Note: the PDK is modified. The flow below ran on IHP SG13G2 with a modified .lib file, in which the cells' delays, pin capacitances and power were randomly rescaled. The results are therefore not those of the original IHP SG13G2. The other PDK files (.lef, .gds, wire RC) are unchanged.

==> config.mk <==
export PLATFORM = ihp-sg13g2
export DESIGN_NAME = fetch_seq_ctrl_flat
export DESIGN_NICKNAME = d
export VERILOG_FILES = /design/src/rtl/fetch_seq_ctrl_if.sv /design/src/rtl/fetch_seq_ctrl.sv /design/src/flat_wrapper.sv
export SDC_FILE = /design/constraint.sdc
export NUM_CORES = 1
export LEC_CHECK = 0
export BUFFER_PORTS_ARGS = -buffer_cell sg13g2_buf_2
export CELL_PAD_IN_SITES_DETAIL_PLACEMENT = 0
export CELL_PAD_IN_SITES_GLOBAL_PLACEMENT = 2
export CORE_MARGIN = 20
export CORE_UTILIZATION = 34
export CTS_BUF_LIST = sg13g2_buf_16
export CTS_CLUSTER_DIAMETER = 150
export DETAILED_ROUTE_END_ITERATION = 8
export LIB_FILES = /design/modified/sg13g2_stdcell_typ_1p20V_25C.lib
export PLACE_DENSITY = 0.89
export SETUP_SLACK_MARGIN = 0.15
export SLEW_MARGIN = 20
export SYNTH_ARGS = -nofsm -noshare
export SYNTH_HDL_FRONTEND = slang
export SYNTH_SLANG_ARGS = --single-unit
==> constraint.sdc <==
create_clock -name clk -period 2.1 [get_ports clk]
set_clock_uncertainty 0.2 [all_clocks]
set_input_delay 0.105 -clock clk [delete_from_list [all_inputs] [get_ports clk]]
set_output_delay 0.105 -clock clk [all_outputs]
set_load 0.05 [all_outputs]
==> src/rtl/fetch_seq_ctrl_if.sv <==
// Fetch-sequencer handshake bundle: hazard/branch inputs, IM handshake and
// the PC / F-D register controls. master = sequencer, slave = surrounding datapath.
interface fetch_seq_ctrl_if;
  logic        stall_d;
  logic        br_taken;
  logic [31:0] br_target;
  logic        im_ack;
  logic        im_req;
  logic        pc_en;
  logic [1:0]  pc_src;
  logic [31:0] npc;
  logic        fd_en;
  logic        fd_clr;
  logic        busy;
  logic        err;

  modport master (
    input  stall_d, br_taken, br_target, im_ack,
    output im_req, pc_en, pc_src, npc, fd_en, fd_clr, busy, err
  );

  modport slave (
    output stall_d, br_taken, br_target, im_ack,
    input  im_req, pc_en, pc_src, npc, fd_en, fd_clr, busy, err
  );
endinterface

==> src/rtl/fetch_seq_ctrl.sv <==
// Fetch-stage sequencer for a variable-latency instruction memory: drives PC
// load/select, gates and bubbles F/D, and parks redirects that land mid-fetch.
module fetch_seq_ctrl #(
  parameter int MAX_WAIT = 16,
  parameter int CNT_W    = 5
) (
  input logic              clk,
  input logic              reset,
  fetch_seq_ctrl_if.master bus
);

  typedef enum logic [1:0] {
    IDLE  = 2'd0,
    FETCH = 2'd1,
    HOLD  = 2'd2,
    ERR   = 2'd3
  } state_t;

  localparam logic [CNT_W-1:0] LAST_WAIT = CNT_W'(MAX_WAIT - 1);
  localparam logic [1:0]       SRC_SEQ   = 2'b00;
  localparam logic [1:0]       SRC_NPC   = 2'b01;

  state_t           state, state_nxt;
  logic             redir_v;
  logic [31:0]      redir_q;
  logic [CNT_W-1:0] wait_cnt;

  logic        im_req, pc_en, fd_en, fd_clr, busy, err;
  logic [1:0]  pc_src;
  logic [31:0] npc;
  logic        capture;

  // NOTE: sequential state uses non-blocking assignments so every register
  // samples pre-edge values regardless of process ordering.
  always_ff @(posedge clk or negedge reset) begin
    if (!reset) state <= IDLE;
    else        state <= state_nxt;
  end

  always_comb begin
    state_nxt = state;
    unique case (state)
      IDLE:  state_nxt = FETCH;
      FETCH: begin
        if (bus.im_ack && bus.stall_d)          state_nxt = HOLD;
        else if (!bus.im_ack && wait_cnt == LAST_WAIT) state_nxt = ERR;
      end
      HOLD:  if (!bus.stall_d) state_nxt = FETCH;
      ERR:   state_nxt = ERR;
      default: state_nxt = IDLE;
    endcase
  end

  // NOTE: every output gets a default before the case so no latch is inferred.
  always_comb begin
    im_req = 1'b0;
    pc_en  = 1'b0;
    fd_en  = 1'b0;
    fd_clr = 1'b0;
    busy   = 1'b0;
    err    = 1'b0;
    pc_src = SRC_SEQ;
    npc    = '0;
    unique case (state)
      FETCH: begin
        im_req = 1'b1;
        if (bus.im_ack) begin
          if (!bus.stall_d) begin
            pc_en = 1'b1;
            fd_en = 1'b1;
          end
        end else begin
          busy = 1'b1;
          // Latency bubble: D keeps moving but sees a NOP.
          if (!bus.stall_d) begin
            fd_en  = 1'b1;
            fd_clr = 1'b1;
          end
        end
      end
      HOLD: begin
        if (!bus.stall_d) begin
          pc_en = 1'b1;
          fd_en = 1'b1;
        end
      end
      ERR:     err = 1'b1;
      default: ;
    endcase
    // A live branch outranks a parked one: it is the newer redirect.
    if (pc_en) begin
      if (bus.br_taken) begin
        pc_src = SRC_NPC;
        npc    = bus.br_target;
      end else if (redir_v) begin
        pc_src = SRC_NPC;
        npc    = redir_q;
      end
    end
  end

  // Branch resolved while the IM is still busy: park it until the PC can load.
  assign capture = (state == FETCH) && !bus.im_ack && !bus.stall_d && bus.br_taken;

  always_ff @(posedge clk or negedge reset) begin
    if (!reset) begin
      redir_v  <= 1'b0;
      redir_q  <= '0;
      wait_cnt <= '0;
    end else begin
      if (pc_en) begin
        redir_v <= 1'b0;
      end else if (capture) begin
        redir_v <= 1'b1;
        redir_q <= bus.br_target;
      end
      if (state == FETCH)
        wait_cnt <= bus.im_ack ? '0 : wait_cnt + CNT_W'(1);
    end
  end

  assign bus.im_req = im_req;
  assign bus.pc_en  = pc_en;
  assign bus.pc_src = pc_src;
  assign bus.npc    = npc;
  assign bus.fd_en  = fd_en;
  assign bus.fd_clr = fd_clr;
  assign bus.busy   = busy;
  assign bus.err    = err;

endmodule

==> src/flat_wrapper.sv <==
// flat-port wrapper written by rule: the top's interface ports become plain ports
module fetch_seq_ctrl_flat 
#(
  parameter int MAX_WAIT = 16,
  parameter int CNT_W    = 5
)
  (clk, reset, bus_stall_d, bus_br_taken, bus_br_target, bus_im_ack, bus_im_req, bus_pc_en, bus_pc_src, bus_npc, bus_fd_en, bus_fd_clr, bus_busy, bus_err);
  fetch_seq_ctrl_if bus_i ();
  input logic clk;
  input logic reset;
  input wire logic [$bits(bus_i.stall_d)-1:0] bus_stall_d;
  input wire logic [$bits(bus_i.br_taken)-1:0] bus_br_taken;
  input wire logic [$bits(bus_i.br_target)-1:0] bus_br_target;
  input wire logic [$bits(bus_i.im_ack)-1:0] bus_im_ack;
  output wire logic [$bits(bus_i.im_req)-1:0] bus_im_req;
  output wire logic [$bits(bus_i.pc_en)-1:0] bus_pc_en;
  output wire logic [$bits(bus_i.pc_src)-1:0] bus_pc_src;
  output wire logic [$bits(bus_i.npc)-1:0] bus_npc;
  output wire logic [$bits(bus_i.fd_en)-1:0] bus_fd_en;
  output wire logic [$bits(bus_i.fd_clr)-1:0] bus_fd_clr;
  output wire logic [$bits(bus_i.busy)-1:0] bus_busy;
  output wire logic [$bits(bus_i.err)-1:0] bus_err;
  assign bus_i.stall_d = bus_stall_d;
  assign bus_i.br_taken = bus_br_taken;
  assign bus_i.br_target = bus_br_target;
  assign bus_i.im_ack = bus_im_ack;
  assign bus_im_req = bus_i.im_req;
  assign bus_pc_en = bus_i.pc_en;
  assign bus_pc_src = bus_i.pc_src;
  assign bus_npc = bus_i.npc;
  assign bus_fd_en = bus_i.fd_en;
  assign bus_fd_clr = bus_i.fd_clr;
  assign bus_busy = bus_i.busy;
  assign bus_err = bus_i.err;
  fetch_seq_ctrl #(.MAX_WAIT(MAX_WAIT), .CNT_W(CNT_W)) u_core (.clk(clk), .reset(reset), .bus(bus_i));
endmodule
==> ihp-sg13g2_excerpts/config.mk <==
# Some lines of ihp-sg13g2/config.mk
# A value set with ?= is a default, which the design's own settings replace.
export DONT_USE_CELLS += \
sg13g2_lgcp_1 \
sg13g2_sighold \
sg13g2_slgcp_1 \
sg13g2_dfrbp_2
export IO_PLACER_V ?= Metal2
export IO_PLACER_H ?= Metal3
export MIN_ROUTING_LAYER    ?= Metal2
export MAX_ROUTING_LAYER    ?= Metal5
==> ihp-sg13g2_excerpts/tech.lef <==
# Some lines of ihp-sg13g2/lef/sg13g2_tech.lef
LAYER Metal1
  TYPE ROUTING ;
  DIRECTION HORIZONTAL ;
  PITCH 0.42 ;
  WIDTH 0.16 ;
END Metal1
LAYER Metal2
  TYPE ROUTING ;
  DIRECTION VERTICAL ;
  PITCH 0.48 ;
  WIDTH 0.20 ;
END Metal2
LAYER Metal3
  TYPE ROUTING ;
  DIRECTION HORIZONTAL ;
  PITCH 0.42 ;
  WIDTH 0.20 ;
END Metal3
LAYER Metal4
  TYPE ROUTING ;
  DIRECTION VERTICAL ;
  PITCH 0.48 ;
  WIDTH 0.20 ;
END Metal4
LAYER Metal5
  TYPE ROUTING ;
  DIRECTION HORIZONTAL ;
  PITCH 0.42 ;
  WIDTH 0.20 ;
END Metal5
# Some lines of ihp-sg13g2/lef/sg13g2_stdcell.lef
SITE CoreSite
  CLASS CORE ;
  SIZE 0.48 BY 3.78 ;
END CoreSite
==> ihp-sg13g2_excerpts/setRC.tcl <==
# Some lines of ihp-sg13g2/setRC.tcl
# kohm/um and pF/um, for estimates until the routed wires are extracted.
set_layer_rc -layer Metal2 -resistance 2.53519E-03 -capacitance 1.69121E-04
set_layer_rc -layer Metal3 -resistance 1.54329E-03 -capacitance 1.82832E-04
set_layer_rc -layer Metal4 -resistance 6.31424E-04 -capacitance 1.66454E-04
set_layer_rc -layer Metal5 -resistance 6.84051E-04 -capacitance 8.57431E-05
set_wire_rc -signal -resistance 2.07259E-03 -capacitance 1.73072E-04
set_wire_rc -clock -resistance 2.48603E-03 -capacitance 1.44812E-04
==> ihp-sg13g2_excerpts/modified/cells.lib <==
/* modified .lib: these are not the original PDK's values */
/* An excerpt, not the whole library; the values are the modified ones that the flow read. It holds,
   for a selection of cell families, the type with the most total area after synthesis (run 1). Some
   cells of the worst setup path after synthesis (run 1) are included. Delay tables are given for
   some arcs of that path, cut to the rows and columns near its slews and loads. Further tables are
   examples, with their first few index points only. Everything else is left out. */
/* /design/modified/sg13g2_stdcell_typ_1p20V_25C.lib (modified) */
library (sg13g2_stdcell_typ_1p20V_25C) {
  delay_model : table_lookup;
  capacitive_load_unit (1,pf);
  leakage_power_unit : "1pW";
  time_unit : "1ns";
  voltage_unit : "1V";
  input_threshold_pct_fall : 50;
  input_threshold_pct_rise : 50;
  nom_voltage : 1.2;
  output_threshold_pct_fall : 50;
  output_threshold_pct_rise : 50;
  slew_lower_threshold_pct_fall : 20;
  slew_lower_threshold_pct_rise : 20;
  slew_upper_threshold_pct_fall : 80;
  slew_upper_threshold_pct_rise : 80;
  power_lut_template (POWER_7x7ds1) {
    variable_1 : input_transition_time;
    variable_2 : total_output_net_capacitance;
  }
  lu_table_template (TIMING_DELAY_7x7ds1) {
    variable_1 : input_net_transition;
    variable_2 : total_output_net_capacitance;
  }
  power_lut_template (passive_POWER_7x1ds1) {
    variable_1 : input_transition_time;
  }
  cell (sg13g2_a22oi_1) {
    area : 10.8486;
    cell_leakage_power : 156.917;
    pin (Y) {
      direction : "output";
      function : "!((A1*A2)+(B1*B2))";
      timing () {
        related_pin : "A1";
        timing_sense : negative_unate;
        timing_type : combinational;
        cell_rise (TIMING_DELAY_7x7ds1) {
          index_1 ("0.0186, 0.0966");
          index_2 ("0.001, 0.0234");
          values ( \
            "0.0616458, 0.211527", \
            "0.0935119, 0.249496" \
          );
        }
      }
      internal_power () {
        related_pin : "B2";
        rise_power (POWER_7x7ds1) {
          index_1 ("0.0186, 0.0966");
          index_2 ("0.001, 0.0234");
          values ( \
            "0.00352121, 0.00385371", \
            "0.00316088, 0.00354602" \
          );
        }
      }
    }
    pin (A1) {
      direction : "input";
      capacitance : 0.00270014;
      rise_capacitance : 0.0026801;
      fall_capacitance : 0.00272019;
    }
    pin (A2) {
      direction : "input";
      capacitance : 0.00269325;
      rise_capacitance : 0.00273794;
      fall_capacitance : 0.00264857;
    }
    pin (B1) {
      direction : "input";
      capacitance : 0.00264295;
      rise_capacitance : 0.00276229;
      fall_capacitance : 0.00252361;
    }
    pin (B2) {
      direction : "input";
      capacitance : 0.00262339;
      rise_capacitance : 0.00267855;
      fall_capacitance : 0.00256824;
    }
  }
  cell (sg13g2_and4_1) {
    area : 14.5152;
    cell_leakage_power : 185.329;
    pin (X) {
      direction : "output";
      function : "(A*B*C*D)";
      timing () {
        related_pin : "A";
        timing_sense : positive_unate;
        timing_type : combinational;
        cell_rise (TIMING_DELAY_7x7ds1) {
          index_1 ("0.0186, 0.0966");
          index_2 ("0.001, 0.0234");
          values ( \
            "0.122886, 0.212382", \
            "0.155369, 0.245606" \
          );
        }
      }
    }
    pin (A) {
      direction : "input";
      capacitance : 0.0021091;
      rise_capacitance : 0.0020972;
      fall_capacitance : 0.00212099;
    }
    pin (B) {
      direction : "input";
      capacitance : 0.00222125;
      rise_capacitance : 0.00225193;
      fall_capacitance : 0.00219057;
    }
    pin (C) {
      direction : "input";
      capacitance : 0.00221716;
      rise_capacitance : 0.00225612;
      fall_capacitance : 0.00217819;
    }
    pin (D) {
      direction : "input";
      capacitance : 0.00222424;
      rise_capacitance : 0.00227161;
      fall_capacitance : 0.00217687;
    }
  }
  cell (sg13g2_buf_16) {
    area : 45.36;
    cell_leakage_power : 2008.82;
    pin (X) {
      direction : "output";
      function : "A";
    }
    pin (A) {
      direction : "input";
      capacitance : 0.0129579;
      rise_capacitance : 0.0131752;
      fall_capacitance : 0.0127406;
    }
  }
  cell (sg13g2_buf_4) {
    area : 14.5152;
    pin (X) {
      direction : "output";
      function : "A";
      timing () {
        related_pin : "A";
        timing_sense : positive_unate;
        timing_type : combinational;
        cell_fall (TIMING_DELAY_7x7ds1) {
          index_1 ("0.0186, 0.0966");
          index_2 ("0.001, 0.0936");
          values ( \
            "0.0724357, 0.146909", \
            "0.11582, 0.191464" \
          );
        }
      }
    }
    pin (A) {
      direction : "input";
      capacitance : 0.00281363;
      rise_capacitance : 0.00293299;
      fall_capacitance : 0.00269428;
    }
  }
  cell (sg13g2_dfrbpq_1) {
    area : 48.9888;
    cell_leakage_power : 372.677;
    pin (Q) {
      direction : "output";
      function : "IQ";
      timing () {
        related_pin : "CLK";
        timing_sense : non_unate;
        timing_type : rising_edge;
        cell_fall (TIMING_DELAY_7x7ds1) {
          index_1 ("0.0186, 0.0966");
          index_2 ("0.001, 0.0234");
          values ( \
            "0.246856, 0.334589", \
            "0.30703, 0.394965" \
          );
        }
      }
    }
    pin (CLK) {
      direction : "input";
      capacitance : 0.00271429;
      rise_capacitance : 0.00290996;
      fall_capacitance : 0.002486;
      internal_power () {
        rise_power (passive_POWER_7x1ds1) {
          index_1 ("0.0186, 0.0966, 0.174");
          values ( \
            "0.00994212, 0.00959445, 0.00961821" \
          );
        }
      }
    }
    pin (D) {
      direction : "input";
      capacitance : 0.00139123;
      rise_capacitance : 0.00138134;
      fall_capacitance : 0.00140113;
    }
    pin (RESET_B) {
      direction : "input";
      capacitance : 0.00498493;
      rise_capacitance : 0.00499466;
      fall_capacitance : 0.00497681;
    }
    ff (IQ,IQN) {
      clear : "RESET_B'";
      clocked_on : "CLK";
      next_state : "D";
    }
  }
  cell (sg13g2_inv_1) {
    area : 5.4432;
    cell_leakage_power : 83.1642;
    pin (Y) {
      direction : "output";
      function : "!(A)";
      timing () {
        related_pin : "A";
        timing_sense : negative_unate;
        timing_type : combinational;
        cell_rise (TIMING_DELAY_7x7ds1) {
          index_1 ("0.0186, 0.0966");
          index_2 ("0.0234, 0.039, 0.0648");
          values ( \
            "0.158757, 0.239616, 0.373093", \
            "0.238199, 0.32228, 0.456188" \
          );
        }
      }
    }
    pin (A) {
      direction : "input";
      capacitance : 0.00240866;
      rise_capacitance : 0.00245213;
      fall_capacitance : 0.0023652;
    }
  }
  cell (sg13g2_mux2_1) {
    area : 18.144;
    cell_leakage_power : 251.266;
    pin (X) {
      direction : "output";
      function : "(!S*A0)+(S*A1)";
      timing () {
        related_pin : "A0";
        timing_sense : positive_unate;
        timing_type : combinational;
        cell_rise (TIMING_DELAY_7x7ds1) {
          index_1 ("0.0186, 0.0966, 0.174");
          index_2 ("0.001, 0.0234, 0.039");
          values ( \
            "0.132974, 0.251837, 0.32655", \
            "0.192748, 0.312171, 0.387047", \
            "0.233424, 0.35435, 0.429466" \
          );
        }
      }
      internal_power () {
        related_pin : "S";
        rise_power (POWER_7x7ds1) {
          index_1 ("0.0186, 0.0966, 0.174");
          index_2 ("0.001, 0.0234");
          values ( \
            "0.00662604, 0.00690388", \
            "0.00655936, 0.00682311", \
            "0.00653659, 0.00674865" \
          );
        }
      }
    }
    pin (A0) {
      direction : "input";
      capacitance : 0.00228005;
      rise_capacitance : 0.00231487;
      fall_capacitance : 0.00224523;
    }
    pin (A1) {
      direction : "input";
      capacitance : 0.00236538;
      rise_capacitance : 0.00240006;
      fall_capacitance : 0.0023307;
    }
    pin (S) {
      direction : "input";
      capacitance : 0.00414125;
      rise_capacitance : 0.0041792;
      fall_capacitance : 0.0041033;
    }
  }
  cell (sg13g2_nand2b_1) {
    area : 9.072;
    cell_leakage_power : 183.924;
    pin (Y) {
      direction : "output";
      function : "!(!A_N*B)";
      timing () {
        related_pin : "A_N";
        timing_sense : positive_unate;
        timing_type : combinational;
        cell_fall (TIMING_DELAY_7x7ds1) {
          index_1 ("0.0186, 0.0966");
          index_2 ("0.001, 0.0234");
          values ( \
            "0.109638, 0.277701", \
            "0.166002, 0.335102" \
          );
        }
      }
      timing () {
        related_pin : "B";
        timing_sense : negative_unate;
        timing_type : combinational;
        cell_fall (TIMING_DELAY_7x7ds1) {
          index_1 ("0.3294, 0.6408");
          index_2 ("0.001, 0.0234, 0.039");
          values ( \
            "0.164513, 0.437097, 0.570904", \
            "0.208031, 0.576202, 0.740918" \
          );
        }
      }
    }
    pin (A_N) {
      direction : "input";
      capacitance : 0.00183859;
      rise_capacitance : 0.00186312;
      fall_capacitance : 0.00181405;
    }
    pin (B) {
      direction : "input";
      capacitance : 0.0024808;
      rise_capacitance : 0.00257784;
      fall_capacitance : 0.00238377;
    }
  }
  cell (sg13g2_nor2_1) {
    area : 7.2576;
    cell_leakage_power : 101.167;
    pin (Y) {
      direction : "output";
      function : "!(A+B)";
      timing () {
        related_pin : "B";
        timing_sense : negative_unate;
        timing_type : combinational;
        cell_rise (TIMING_DELAY_7x7ds1) {
          index_1 ("0.174, 0.3294");
          index_2 ("0.039, 0.0648");
          values ( \
            "0.665696, 0.967569", \
            "0.803482, 1.11496" \
          );
        }
      }
    }
    pin (A) {
      direction : "input";
      capacitance : 0.00282783;
      rise_capacitance : 0.00280133;
      fall_capacitance : 0.00285434;
    }
    pin (B) {
      direction : "input";
      capacitance : 0.00271473;
      rise_capacitance : 0.00278328;
      fall_capacitance : 0.00264617;
    }
  }
  cell (sg13g2_o21ai_1) {
    area : 9.072;
    cell_leakage_power : 155.767;
    pin (Y) {
      direction : "output";
      function : "!((A1+A2)*B1)";
      timing () {
        related_pin : "A1";
        timing_sense : negative_unate;
        timing_type : combinational;
        cell_rise (TIMING_DELAY_7x7ds1) {
          index_1 ("0.0186, 0.0966, 0.174");
          index_2 ("0.001, 0.0234, 0.039");
          values ( \
            "0.102936, 0.344386, 0.509715", \
            "0.146836, 0.394289, 0.560055", \
            "0.175381, 0.436998, 0.60337" \
          );
        }
      }
    }
    pin (A1) {
      direction : "input";
      capacitance : 0.00266352;
      rise_capacitance : 0.0027367;
      fall_capacitance : 0.00259035;
    }
    pin (A2) {
      direction : "input";
      capacitance : 0.00263907;
      rise_capacitance : 0.00278676;
      fall_capacitance : 0.00249139;
    }
    pin (B1) {
      direction : "input";
      capacitance : 0.00253561;
      rise_capacitance : 0.0026067;
      fall_capacitance : 0.00246452;
    }
  }
  cell (sg13g2_or4_1) {
    area : 14.5152;
    cell_leakage_power : 95.5639;
    pin (X) {
      direction : "output";
      function : "(A+B+C+D)";
      timing () {
        related_pin : "A";
        timing_sense : positive_unate;
        timing_type : combinational;
        cell_rise (TIMING_DELAY_7x7ds1) {
          index_1 ("0.0186, 0.0966, 0.174");
          index_2 ("0.001, 0.0234, 0.039");
          values ( \
            "0.0884905, 0.17972, 0.237603", \
            "0.144925, 0.235955, 0.293857", \
            "0.183923, 0.27657, 0.334261" \
          );
        }
      }
    }
    pin (A) {
      direction : "input";
      capacitance : 0.002769;
      rise_capacitance : 0.00278309;
      fall_capacitance : 0.00275491;
    }
    pin (B) {
      direction : "input";
      capacitance : 0.00267195;
      rise_capacitance : 0.00270951;
      fall_capacitance : 0.0026344;
    }
    pin (C) {
      direction : "input";
      capacitance : 0.0026369;
      rise_capacitance : 0.00269145;
      fall_capacitance : 0.00258236;
    }
    pin (D) {
      direction : "input";
      capacitance : 0.00254905;
      rise_capacitance : 0.00266063;
      fall_capacitance : 0.00243747;
    }
  }
  cell (sg13g2_tielo) {
    area : 7.2576;
    cell_leakage_power : 80.4087;
    pin (L_LO) {
      direction : "output";
      function : "0";
    }
  }
}
(results with the modified .lib)
; Cells and area after synthesis (run 1), for the excerpt's cell types
[synth_cells_by_type]
columns = cell, n, area_um2
row1 = dfrbpq_1, 40, 1959.6
row2 = mux2_1, 29, 526.2
row3 = a22oi_1, 32, 347.2
row4 = nor2_1, 36, 261.3
row5 = buf_16, 3, 136.1
row6 = nand2b_1, 5, 45.4
row7 = o21ai_1, 5, 45.4
row8 = buf_4, 2, 29.0
row9 = or4_1, 2, 29.0
row10 = inv_1, 5, 27.2
row11 = and4_1, 1, 14.5
row12 = tielo, 1, 7.3
row13 = other types (13), 39, 401.0
row14 = all cells, 200, 3829.0

; Worst setup path after synthesis (run 1), arc by arc
; Ideal clock, no wire load.
[synth_launch]
path_type = reg2out
launch_clk_at_ns = 0.0000
[synth_path_arcs]
columns = cell, arc, edges, input_slew_ns, fanout, output_load_pF, arc_delay_ns
row1 = dfrbpq_1, CLK -> Q, rise -> fall, 0.0000, 6, 0.0133, 0.2805
row2 = nand2b_1, A_N -> Y, fall -> fall, 0.0795, 1, 0.0027, 0.1664
row3 = buf_4, A -> X, fall -> fall, 0.0673, 9, 0.0222, 0.1168
row4 = inv_1, A -> Y, fall -> rise, 0.0387, 3, 0.0550, 0.3436
row5 = nand2b_1, B -> Y, rise -> fall, 0.4268, 5, 0.0127, 0.3359
row6 = nor2_1, B -> Y, fall -> rise, 0.2376, 1, 0.0500, 0.8525
[synth_path_end]
arrival_time_ns = 2.0957
required_ns = 1.7950
path_slack_ns = -0.3007

(results with the modified .lib)
==> results of run 1 <==
==> logic make-up after synthesis <==
group	after synthesis
flip-flops	40
other	1
AND/OR/NAND/NOR	59
multiplexers	32
buffers and inverters	24
AO/OA/AOI/OAI	44
==> Yosys cell counts <==
library cell	instances	area, sq um
dfrbpq_1	40	1960
tielo	1	7.258
mux2_1	29	526.2
nand3_1	4	36.29
nand2b_1	5	45.36
mux2_2	3	59.88
nor2b_1	1	9.072
nor2b_2	1	12.70
a221oi_1	1	14.52
and2_1	1	9.072
nand3b_1	3	38.10
buf_2	5	45.36
a21o_1	1	12.70
buf_8	1	23.59
and4_1	1	14.52
buf_1	8	58.06
nor2_1	36	261.3
o21ai_1	5	45.36
buf_16	3	136.1
or4_1	2	29.03
a21oi_1	5	45.36
inv_1	5	27.22
nand2_1	5	36.29
a22oi_1	32	347.2
buf_4	2	29.03
==> stage by stage <==
stage	std cells	worst slack [ns]	TNS, ns	total power, mW	util, %
after floorplan	200	0.2039	0	1.873	-
after global placement	284	0.2575	0	2.028	41.14
after detailed placement	284	0.1933	0	2.046	41.14
after CTS	309	0.1531	0	2.863	46.11
after global routing	314	-0.004582	-0.004582	3.017	48.03
final	314	0.08003	0	2.882	48.03
==> worst max-delay path, cell delays in order (launching register included) <==
cell      delay [ns]
dfrbpq_2        0.31
nand3b_1        0.22
buf_1           0.12
buf_1           0.07
buf_1           0.07
buf_1           0.07
buf_1           0.08
buf_1           0.07
buf_1           0.07
buf_1           0.07
buf_1           0.07
buf_1           0.08
buf_1           0.08
buf_1           0.08
nand2_2         0.06
nand2_1         0.09
==> metal layers <==
layer	routed length [microns]	vias to the layer above	track usage, %
Metal5	0	-	0
Metal4	122	0	0
Metal3	3804	18	8.756
Metal2	4385	792	13.19
Metal1	-	978	-
==> report_power, final <==
part / switching (mW) / total, mW / internal, mW
registers: 0.118 / 1.47 / 1.35
logic: 0.339 / 0.630 / 0.291
clock network: 0.206 / 0.783 / 0.577
==> area by class of cell <==
class | count | area [sq um] | share of cell area (%)
clock buffers | 9 | 408.2 | 7.886
flip-flops and latches | 40 | 1963 | 37.92
multi-input cells | 135 | 1597 | 30.84
inverters | 5 | 29.03 | 0.5608
repair buffers | 124 | 1172 | 22.64
tie cells | 1 | 7.258 | 0.1402
==> worst max-delay path by stage <==
| stage | startpoint | endpoint | slack, ns | depth (start not counted) |
|---|---|---|---|---|
| 6_report | u_core.state[1] | u_core.state[0] | 0.08 | 15 |
| 5_1_grt | u_core.state[1] | u_core.state[0] | -0.005 | 15 |
| 4_1_cts | u_core.state[1] | u_core.state[0] | 0.15 | 15 |
| 3_5_place_dp | u_core.state[1] | u_core.redir_q[6] | 0.19 | 4 |
| 3_3_place_gp | u_core.state[1] | u_core.redir_q[13] | 0.26 | 4 |
| 2_1_floorplan | u_core.state[1] | bus_npc[12] | 0.20 | 5 |
==> flip-flops by register name (all words and copies together) (netlist names) <==
signal / count
u_core.redir_v: 1
u_core.redir_q: 32
u_core.state: 2
u_core.wait_cnt: 5
==> timing repair <==
action / CTS / global route
cloned: 0 / 0
pin swaps: 1 / 4
setup buffers: 16 / 5
endpoints found under the setup margin: 17 / 53
resized for setup: 2 / 36
==> summary.txt, run 1 <==
Status
  • Status: finished clean

Layout
  • Antenna Cells: 0
  • Commonest non-fill, non-tap cell in the layout: buf_2
  • Highest-count cells in the layout ignoring fill and taps: buf_2 (67), buf_1 (40), dfrbpq_1 (38)
  • Layout Area Growth over Synthesis: 35.15%
  • Post-route cell area: 5176 sq um
  • Share of layout cells above drive strength 1: 36.62%
  • Nets@finish: 353
  • Fill count: 645

Floorplan
  • Starting Density: 35.54%
  • # IOs: 77
  • Row count: 27
  • DIE AREA: 21,360 sq um
  • Core ar.: 10,780 sq um
  • Die height: 146.1 microns
  • Num tapcells: 0
  • Die Width: 146.1 microns

Synthesis
  • Compound-Gate Fraction of Synth Area: 12.15%
  • Synth warn: 1
  • Avg Cell Area, Syn: 19.15 sq um
  • Xor/xnor cell area share of the yosys netlist: 0%
  • Yosys reg bits: 40
  • Post-synthesis sequential area ratio: 51.18%
  • Simple-gate area share of the yosys netlist: 12.84%
  • Synth Cell Area: 3830 sq um
  • Mapped Nets: 237
  • Cells after synthesis: 200
  • Post-synth cell types: 25
  • Post-synthesis mux area share: 15.31%
  • Main combinational cell family by area after synthesis: multiplexers

Timing
  • Hold WS: 0.01284 ns
  • Maximum clock frequency: 0.4951 GHz
  • Part of the cycle the worst path needs: 96.19%
  • Slew margin rel.: 88.48%
  • Final hold violations: 0
  • Slew @ Worst Pin: 0.2888 ns
  • Tmin final: 2.020 ns
  • Setup violators final: 0
  • Max-fanout violation count: 0
  • Unrepaired setup endpoints after global routing: yes
  • Slew Viols, Final: 0

Min path
  • Hold endpoint: u_core.state[0]
  • HP Class: input pin to register
  • Worst hold path depth: 2
  • Hold Startpoint: bus_stall_d

Global routing
  • Largest net degree at the start of global routing: 9
  • Vias in the first global route: 1,940
  • First-pass GRT wire length: 12.74 mm
  • Initial antenna violation count: 0
  • Tot GR Track Use: 5.356%
  • Overflow after GRT: 0

Clock network
  • Clk root buf: buf_16
  • Clock latency on the worst-skew pair: 0.17 ns
  • Hold buffers post-CTS: 0
  • Num CTS Buffers: 9
  • Reg clk slew, reported paths: 0.03 ns
  • CTS Buffer Depth: 2
  • Clock sinks: 40
  • CTS tree: built
  • H-tree Lvls: 3

Job
  • Max-cap violations: 0

Detailed routing
  • Antenna-violating nets left: 0
  • Vias: 1,788
  • Residual DRC count: 0
  • WL/cell: 26.47 microns
  • Iter 0 DRT Violations: 73
  • 1st-pass router iterations: 4
  • DRT Wirelength: 8.313 mm
  • Via density: 5.694

Critical path
  • R2R setup slack: 0.08 ns
  • Setup CP Type: register to register
  • Crit path required time: 1.87 ns
  • Critical path arrival: 1.79 ns
  • Worst Setup End Kind: register
  • Reg2reg end: u_core.state[0]
  • Worst Reg-to-Reg Cells: 15
  • CP Launch Type: register
  • Peak fanout along the critical path: 6
  • R2R Path Start: u_core.state[1]

Power
  • PwrDens: 556.7 nW/um^2
  • IR drop worst, VDD: 6.179 mV
  • Leakage: 522.2 nW

Placed design
  • Detail Placement HPWL: 6.501 mm
  • PortBufs: 75
  • RePlAce Congestion: 0.5302
  • Placed cell area: 4434 sq um
No activity file was read; power rests on OpenSTA's default activity.
==> run 2: changes to the inputs <==
- HOLD_SLACK_MARGIN: unset -> 0.05
(results with the modified .lib)
==> summary.txt, run 2 (synthesis gave the netlist of run 1 again) <==
Timing
  • Slew @ Worst Pin: 0.2898 ns (+0.001039 ns)
  • Tmin final: 2.022 ns (+0.001700 ns)
  • Hold WS: 0.05744 ns (+0.04460 ns)
  • Setup TNS: 0 ns (unchanged)
  • Final hold violations: 0 (unchanged)
  • Post-route setup slack: 0.07833 ns (-0.001700 ns)
  • Max-fanout violation count: 0 (unchanged)
  • Slew margin rel.: 88.44% (about the same)
  • Setup violators final: 0 (unchanged)
  • Part of the cycle the worst path needs: 96.27% (about the same)
  • Maximum clock frequency: 0.4946 GHz (about the same)
  • Slew Viols, Final: 0 (unchanged)
  • Unrepaired setup endpoints after global routing: yes

Global routing
  • Initial antenna violation count: 0 (unchanged)
  • First-pass GRT wire length: 13.23 mm (+3.8%)
  • Overflow after GRT: 0 (unchanged)
  • Tot GR Track Use: 5.510% (+0.15 points)
  • Vias in the first global route: 2,030 (+4.6%)
  • Largest net degree at the start of global routing: 9 (unchanged)

Critical path
  • Peak fanout along the critical path: 6 (unchanged)
  • Reg2reg end: u_core.state[0]
  • Worst Reg-to-Reg Cells: 15 (unchanged)
  • R2R Path Start: u_core.state[1]
  • Critical Path End: u_core.state[0]
  • Setup CP Type: register to register
  • Worst Setup SP: u_core.state[1]
  • Worst path most repeated cell: buf_1
  • CP peak stage delay: 0.31 ns (about the same)
  • Slowest-stage cell, CP: dfrbpq_2
  • R2R setup slack: 0.08 ns (about the same)
  • Worst Setup End Kind: register
  • Crit path required time: 1.87 ns (about the same)
  • CP Launch Type: register
  • Critical path arrival: 1.79 ns (about the same)
  • Critical-path cell list: nand3b_1, buf_1, buf_1, buf_1, buf_1, buf_1, buf_1, buf_1, buf_1, buf_1, buf_1, buf_1, buf_1, nand2_2, nand2_1

Floorplan
  • Num tapcells: 0 (unchanged)
  • # IOs: 77 (unchanged)
  • Core ar.: 10,780 sq um (unchanged)
  • Row count: 27 (unchanged)
  • Die height: 146.1 microns (unchanged)
  • Starting Density: 35.54% (unchanged)
  • DIE AREA: 21,360 sq um (unchanged)
  • Die Width: 146.1 microns (unchanged)

Layout
  • Antenna Cells: 0 (unchanged)
  • Post-route cell area: 5548 sq um (+7.2%)
  • Final Core Density: 51.48% (+3.5 points)
  • Register Area: 1963 sq um (unchanged)
  • Biggest registers after layout: u_core.redir_q: 32 flops, u_core.wait_cnt: 5 flops, u_core.state: 2 flops
  • Multi-input gate area: 1593 sq um (-0.23%)
  • Share of layout cells above drive strength 1: 33.83% (-2.8 points)
  • Fill count: 611 (-5.3%)
  • Nets@finish: 376 (+6.5%)
  • Highest-count cells in the layout ignoring fill and taps: buf_2 (67), buf_1 (40), dfrbpq_1 (38)
  • Layout Area Growth over Synthesis: 44.86%
  • Max reg flops: 32 (unchanged)
  • Most flops, register: u_core.redir_q
  • Commonest non-fill, non-tap cell in the layout: buf_2

Power
  • Sw frac: 22.90% (-0.11 points)
  • P_int: 2.239 mW (+0.95%)
  • IR drop worst, VDD: 6.190 mV (+0.18%)
  • Leakage: 503.6 nW (-3.6%)
  • Net Sw Power: 665.1 uW (+0.33%)
  • Clock share of power: 26.9% (-0.3 points)
  • Sequential power share: 50.5% (-0.5 points)
  • Combinational Power Share: 22.5% (+0.6 points)
  • PwrDens: 523.5 nW/um^2 (-6.0%)

Placed design
  • Placed cell area: 4434 sq um (unchanged)
  • Detail Placement HPWL: 6.501 mm (unchanged)
  • Post-place setup slack: 0.1933 ns (unchanged)
  • PortBufs: 75 (unchanged)
  • RePlAce Congestion: 0.5302 (unchanged)

Job
  • Max-cap violations: 0 (unchanged)

Detailed routing
  • Antenna-violating nets left: 0 (unchanged)
  • Residual DRC count: 0 (unchanged)
  • Vias: 1,858 (+3.9%)
  • WL/cell: 25.45 microns (-3.9%)
  • DRT Wirelength: 8.576 mm (+3.2%)
  • Via density: 5.513 (-3.2%)
  • Iter 0 DRT Violations: 80 (+9.6%)
  • 1st-pass router iterations: 4 (unchanged)

Clock network
  • CTS tree: built
  • Num CTS Buffers: 9 (unchanged)
  • Reg clk slew, reported paths: 0.02 ns (about the same)
  • H-tree Lvls: 3 (unchanged)
  • Clock sinks: 40 (unchanged)
  • CTS Buffer Depth: 2 (unchanged)
  • Clock latency on the worst-skew pair: 0.17 ns (about the same)
  • Clk root buf: buf_16

Status
  • Status: finished clean

Min path
  • HP Class: input pin to async pin
==> run 2: worst min-delay path by stage <==
stage                           from                  to  slack [ns]  cells past startpoint
finish                         reset  u_core.redir_q[20]        0.06                      1
global route        bus_br_target[8]   u_core.redir_q[8]        0.05                      2
CTS                            reset  u_core.redir_q[20]        0.05                      1
detailed placement       bus_stall_d     u_core.state[0]        0.20                      2
global placement         bus_stall_d     u_core.state[0]        0.19                      2
floorplan                bus_stall_d     u_core.state[0]        0.02                      1
==> run 2: layout make-up <==
cell class / instances / area share, %
Clock buffer: 9 / 7.358
Inverter: 5 / 0.5232
Multi-Input combinational cell: 135 / 28.71
Sequential cell: 40 / 35.38
Tie cell: 1 / 0.1308
Timing Repair Buffer: 147 / 27.89
==> run 2: routing by layer <==
metal / up-vias / track usage [%] / share of wire (%) / wire length (microns)
Metal1: 1020 / - / - / -
Metal2: 824 / 13.86 / 54 / 4643
Metal3: 14 / 8.789 / 45 / 3836
Metal4: 0 / 0 / 1.1 / 96
Metal5: - / 0 / 0 / 0
==> run 2: power by group through the flow <==
stage                     Clock, mW  Combinational, mW  Sequential [mW]
final                         0.783              0.654             1.47
after CTS                     0.795              0.623             1.47
after detailed placement          0              0.576             1.47
after global placement            0              0.557             1.47
after floorplan                   0              0.447             1.43
after global routing          0.825              0.717             1.50
==> run 2: metrics by stage <==
step | std cells | total power [mW]
finish | 337 | 2.905
global route | 337 | 3.041
CTS | 331 | 2.886
detailed placement | 284 | 2.046
global placement | 284 | 2.028
floorplan | 200 | 1.873
==> run 2: timing repair <==
action	in CTS	in global routing
hold buffers	22	1
endpoints found under the hold margin	22	1
setup endpoints to repair	17	53
gates resized for setup	2	35
pin swaps	1	4
setup buffers	16	5
==> run 2: critical path: cells and delay by family (launching register included) <==
kind	cells	cell delay (ns)
buffers and inverters	12	0.95
AND/OR/NAND/NOR	3	0.37
flip-flops	1	0.31
==> run 3: changes to the inputs <==
- CORE_UTILIZATION: 34 -> 36
- PLACE_DENSITY: 0.89 -> 0.93
- clock period: 2.1 -> 2.6 ns (I/O delays scaled with it)
(results with the modified .lib)
==> summary.txt, run 3 (synthesis gave the netlist of run 1 again) <==
Detailed routing
  • WL Metal3: 3.773 mm (-1.6%)
  • Iter 0 DRT Violations: 97 (+21%)
  • Residual DRC count: 0 (unchanged)
  • Top sig layer: Metal4
  • DRT Wirelength: 7.761 mm (-9.5%)
  • Metal4 WL post-DR: 13 microns (-86%)
  • Antenna-violating nets left: 0 (unchanged)
  • Vias: 1,654 (-11%)
  • WL/cell: 26.49 microns (+4.1%)
  • Routed Metal2 length: 3.974 mm (-14%)
  • 1st-pass router iterations: 4 (unchanged)
  • Via density: 5.645 (+2.4%)

Critical path
  • CP peak stage delay: 0.32 ns (about the same)
  • Critical path arrival: 1.75 ns (-0.04 ns)
  • Peak fanout along the critical path: 8 (+2)
  • Setup CP Type: register to output pin
  • CP Launch Type: register
  • Worst Setup End Kind: output pin
  • R2R setup slack: 0.67 ns (+0.59 ns)
  • Slowest-stage cell, CP: dfrbpq_1
  • Worst Reg-to-Reg Cells: 5 (-10)
  • Critical-path cell list: nand2b_1, buf_1, inv_1, nand2b_1, nor2_1, buf_2
  • Worst path most repeated cell: nand2b_1
  • CP delay by family, top: simple AND/OR/NAND/NOR gates
  • Reg2reg end: u_core.redir_q[26]
  • Worst Setup SP: u_core.state[1]
  • Crit path required time: 2.27 ns (+0.40 ns)
  • Crit path buf inv count: 3 (-9)
  • R2R Path Start: u_core.state[1]

Layout
  • Commonest non-fill, non-tap cell in the layout: buf_2
  • Final Core Density: 47.99% (-3.5 points)
  • Highest-count cells in the layout ignoring fill and taps: buf_2 (78), dfrbpq_1 (40), nor2_1 (36)
  • Max reg flops: 32 (unchanged)
  • Antenna Cells: 0 (unchanged)
  • Nets@finish: 332 (-12%)
  • Biggest registers after layout: u_core.redir_q: 32 flops, u_core.wait_cnt: 5 flops, u_core.state: 2 flops
  • Layout Area Growth over Synthesis: 26.48%
  • Most flops, register: u_core.redir_q
  • Share of layout cells above drive strength 1: 31.06% (-2.8 points)

Global routing
  • Vias in the first global route: 1,812 (-11%)
  • Largest net degree at the start of global routing: 9 (unchanged)
  • Overflow after GRT: 0 (unchanged)
  • Tot GR Track Use: 5.264% (-0.25 points)
  • Initial antenna violation count: 0 (unchanged)
  • First-pass GRT wire length: 11.71 mm (-12%)

Timing
  • Slew margin rel.: 90.93% (+2.5 points)
  • Maximum clock frequency: 0.4801 GHz
  • Tmin final: 2.083 ns
  • Final hold violations: 0 (unchanged)
  • Setup violators final: 0 (unchanged)
  • Part of the cycle the worst path needs: 80.11%
  • Setup TNS: 0 ns (unchanged)
  • Max-fanout violation count: 0 (unchanged)
  • Unrepaired setup endpoints after global routing: no
  • Post-route setup slack: 0.5173 ns (+0.4389 ns)
  • Slew Viols, Final: 0 (unchanged)
  • Slew @ Worst Pin: 0.2274 ns (-0.06242 ns)

Clock network
  • Clock sinks: 40 (unchanged)
  • Reg clk slew, reported paths: 0.02 ns (about the same)
  • CTS tree: built
  • H-tree Lvls: 3 (unchanged)
  • Clock latency on the worst-skew pair: 0.17 ns (about the same)
  • Num CTS Buffers: 9 (unchanged)
  • Clk root buf: buf_16
  • CTS Buffer Depth: 2 (unchanged)
  • Post-CTS setup buffers: 0 (-16)

Floorplan
  • Starting Density: 37.94% (+2.4 points)
  • DIE AREA: 20,490 sq um (-4.1%)
  • Core ar.: 10,100 sq um (-6.3%)
  • Row count: 26 (-3.7%)
  • Die Width: 143.1 microns (-2.0%)
  • Die height: 143.1 microns (-2.0%)
  • # IOs: 77 (unchanged)
  • Num tapcells: 0 (unchanged)

Power
  • Net Sw Power: 511.7 uW (-23%)
  • Leakage: 487.5 nW (-3.2%)
  • Design Power: 2.267 mW (-22%)
  • IR drop worst, VDD: 3.426 mV (-45%)
  • Sw frac: 22.57% (-0.32 points)
  • P_int: 1.755 mW (-22%)
  • Clock share of power: 28.0% (+1.1 points)
  • Sequential power share: 52.1% (+1.6 points)
  • Combinational Power Share: 20.0% (-2.5 points)
  • PwrDens: 467.9 nW/um^2 (-11%)

Placed design
  • Post-place setup slack: 0.6523 ns (+0.4590 ns)
  • Detail Placement HPWL: 6.422 mm (-1.2%)
  • PortBufs: 75 (unchanged)
  • RePlAce Congestion: 0.5349 (+0.89%)

Min path
  • Hold Startpoint: bus_br_target[8]
  • Worst hold path depth: 2
  • HP Class: input pin to register
  • Hold endpoint: u_core.redir_q[8]

Status
  • Status: finished clean

Job
  • Max-cap violations: 0 (unchanged)
## run 3: changes by cell type in the layout (fill, tap and decap cells not counted), moves of 2 or more
cell           change
buf_1             -16
buf_2             +11
buf_4             -14
buf_8              -3
dfrbpq_1           +2
dfrbpq_2           -2
dlygate4sd3_1     -22
nor2_1            +12
nor2_2            -12
## run 3: layer usage
layer	vias to the layer above	GRT usage [%]
Metal1	931	-
Metal2	721	11.99
Metal5	-	0
Metal4	0	0
Metal3	2	9.334
## run 3: power groups by stage
stage	logic (mW)	registers [mW]	clock network (mW)
6_report	0.453	1.18	0.634
5_1_grt	0.498	1.20	0.662
4_1_cts	0.461	1.18	0.644
3_5_place_dp	0.460	1.19	0
3_3_place_gp	0.450	1.19	0
2_1_floorplan	0.360	1.15	0
## run 3: layout make-up
class	instances	area, sq um
Multi-Input combinational cell	135	1544
Inverter	5	27.22
Fill cell	594	5251
Tie cell	1	7.258
Timing Repair Buffer	103	898.1
Clock buffer	9	408.2
Sequential cell	40	1960
## run 3: worst max path at each step
| stage | cells past startpoint | slack (ns) | to |
|---|---|---|---|
| 2_1_floorplan | 5 | 0.17 | bus_fd_clr |
| 6_report | 6 | 0.52 | bus_fd_clr |
| 3_5_place_dp | 5 | 0.65 | u_core.redir_q[24] |
| 3_3_place_gp | 6 | 0.70 | bus_npc[12] |
| 4_1_cts | 6 | 0.48 | bus_npc[12] |
| 5_1_grt | 6 | 0.29 | bus_npc[8] |
## run 3: stage by stage
stage | instance area (sq um) | hold WS, ns | instances
6_report | 4844 | 0.06474 | 293
5_1_grt | 4844 | 0.06031 | 293
4_1_cts | 4844 | 0.05486 | 293
3_5_place_dp | 4420 | 0.2247 | 283
3_3_place_gp | 4420 | 0.2183 | 283
2_1_floorplan | 3830 | 0.04318 | 200
## run 3: timing repair
item,4_1_cts,5_1_grt
gates resized for setup,0,0
endpoints found under the hold margin,1,0
hold buffers,1,0
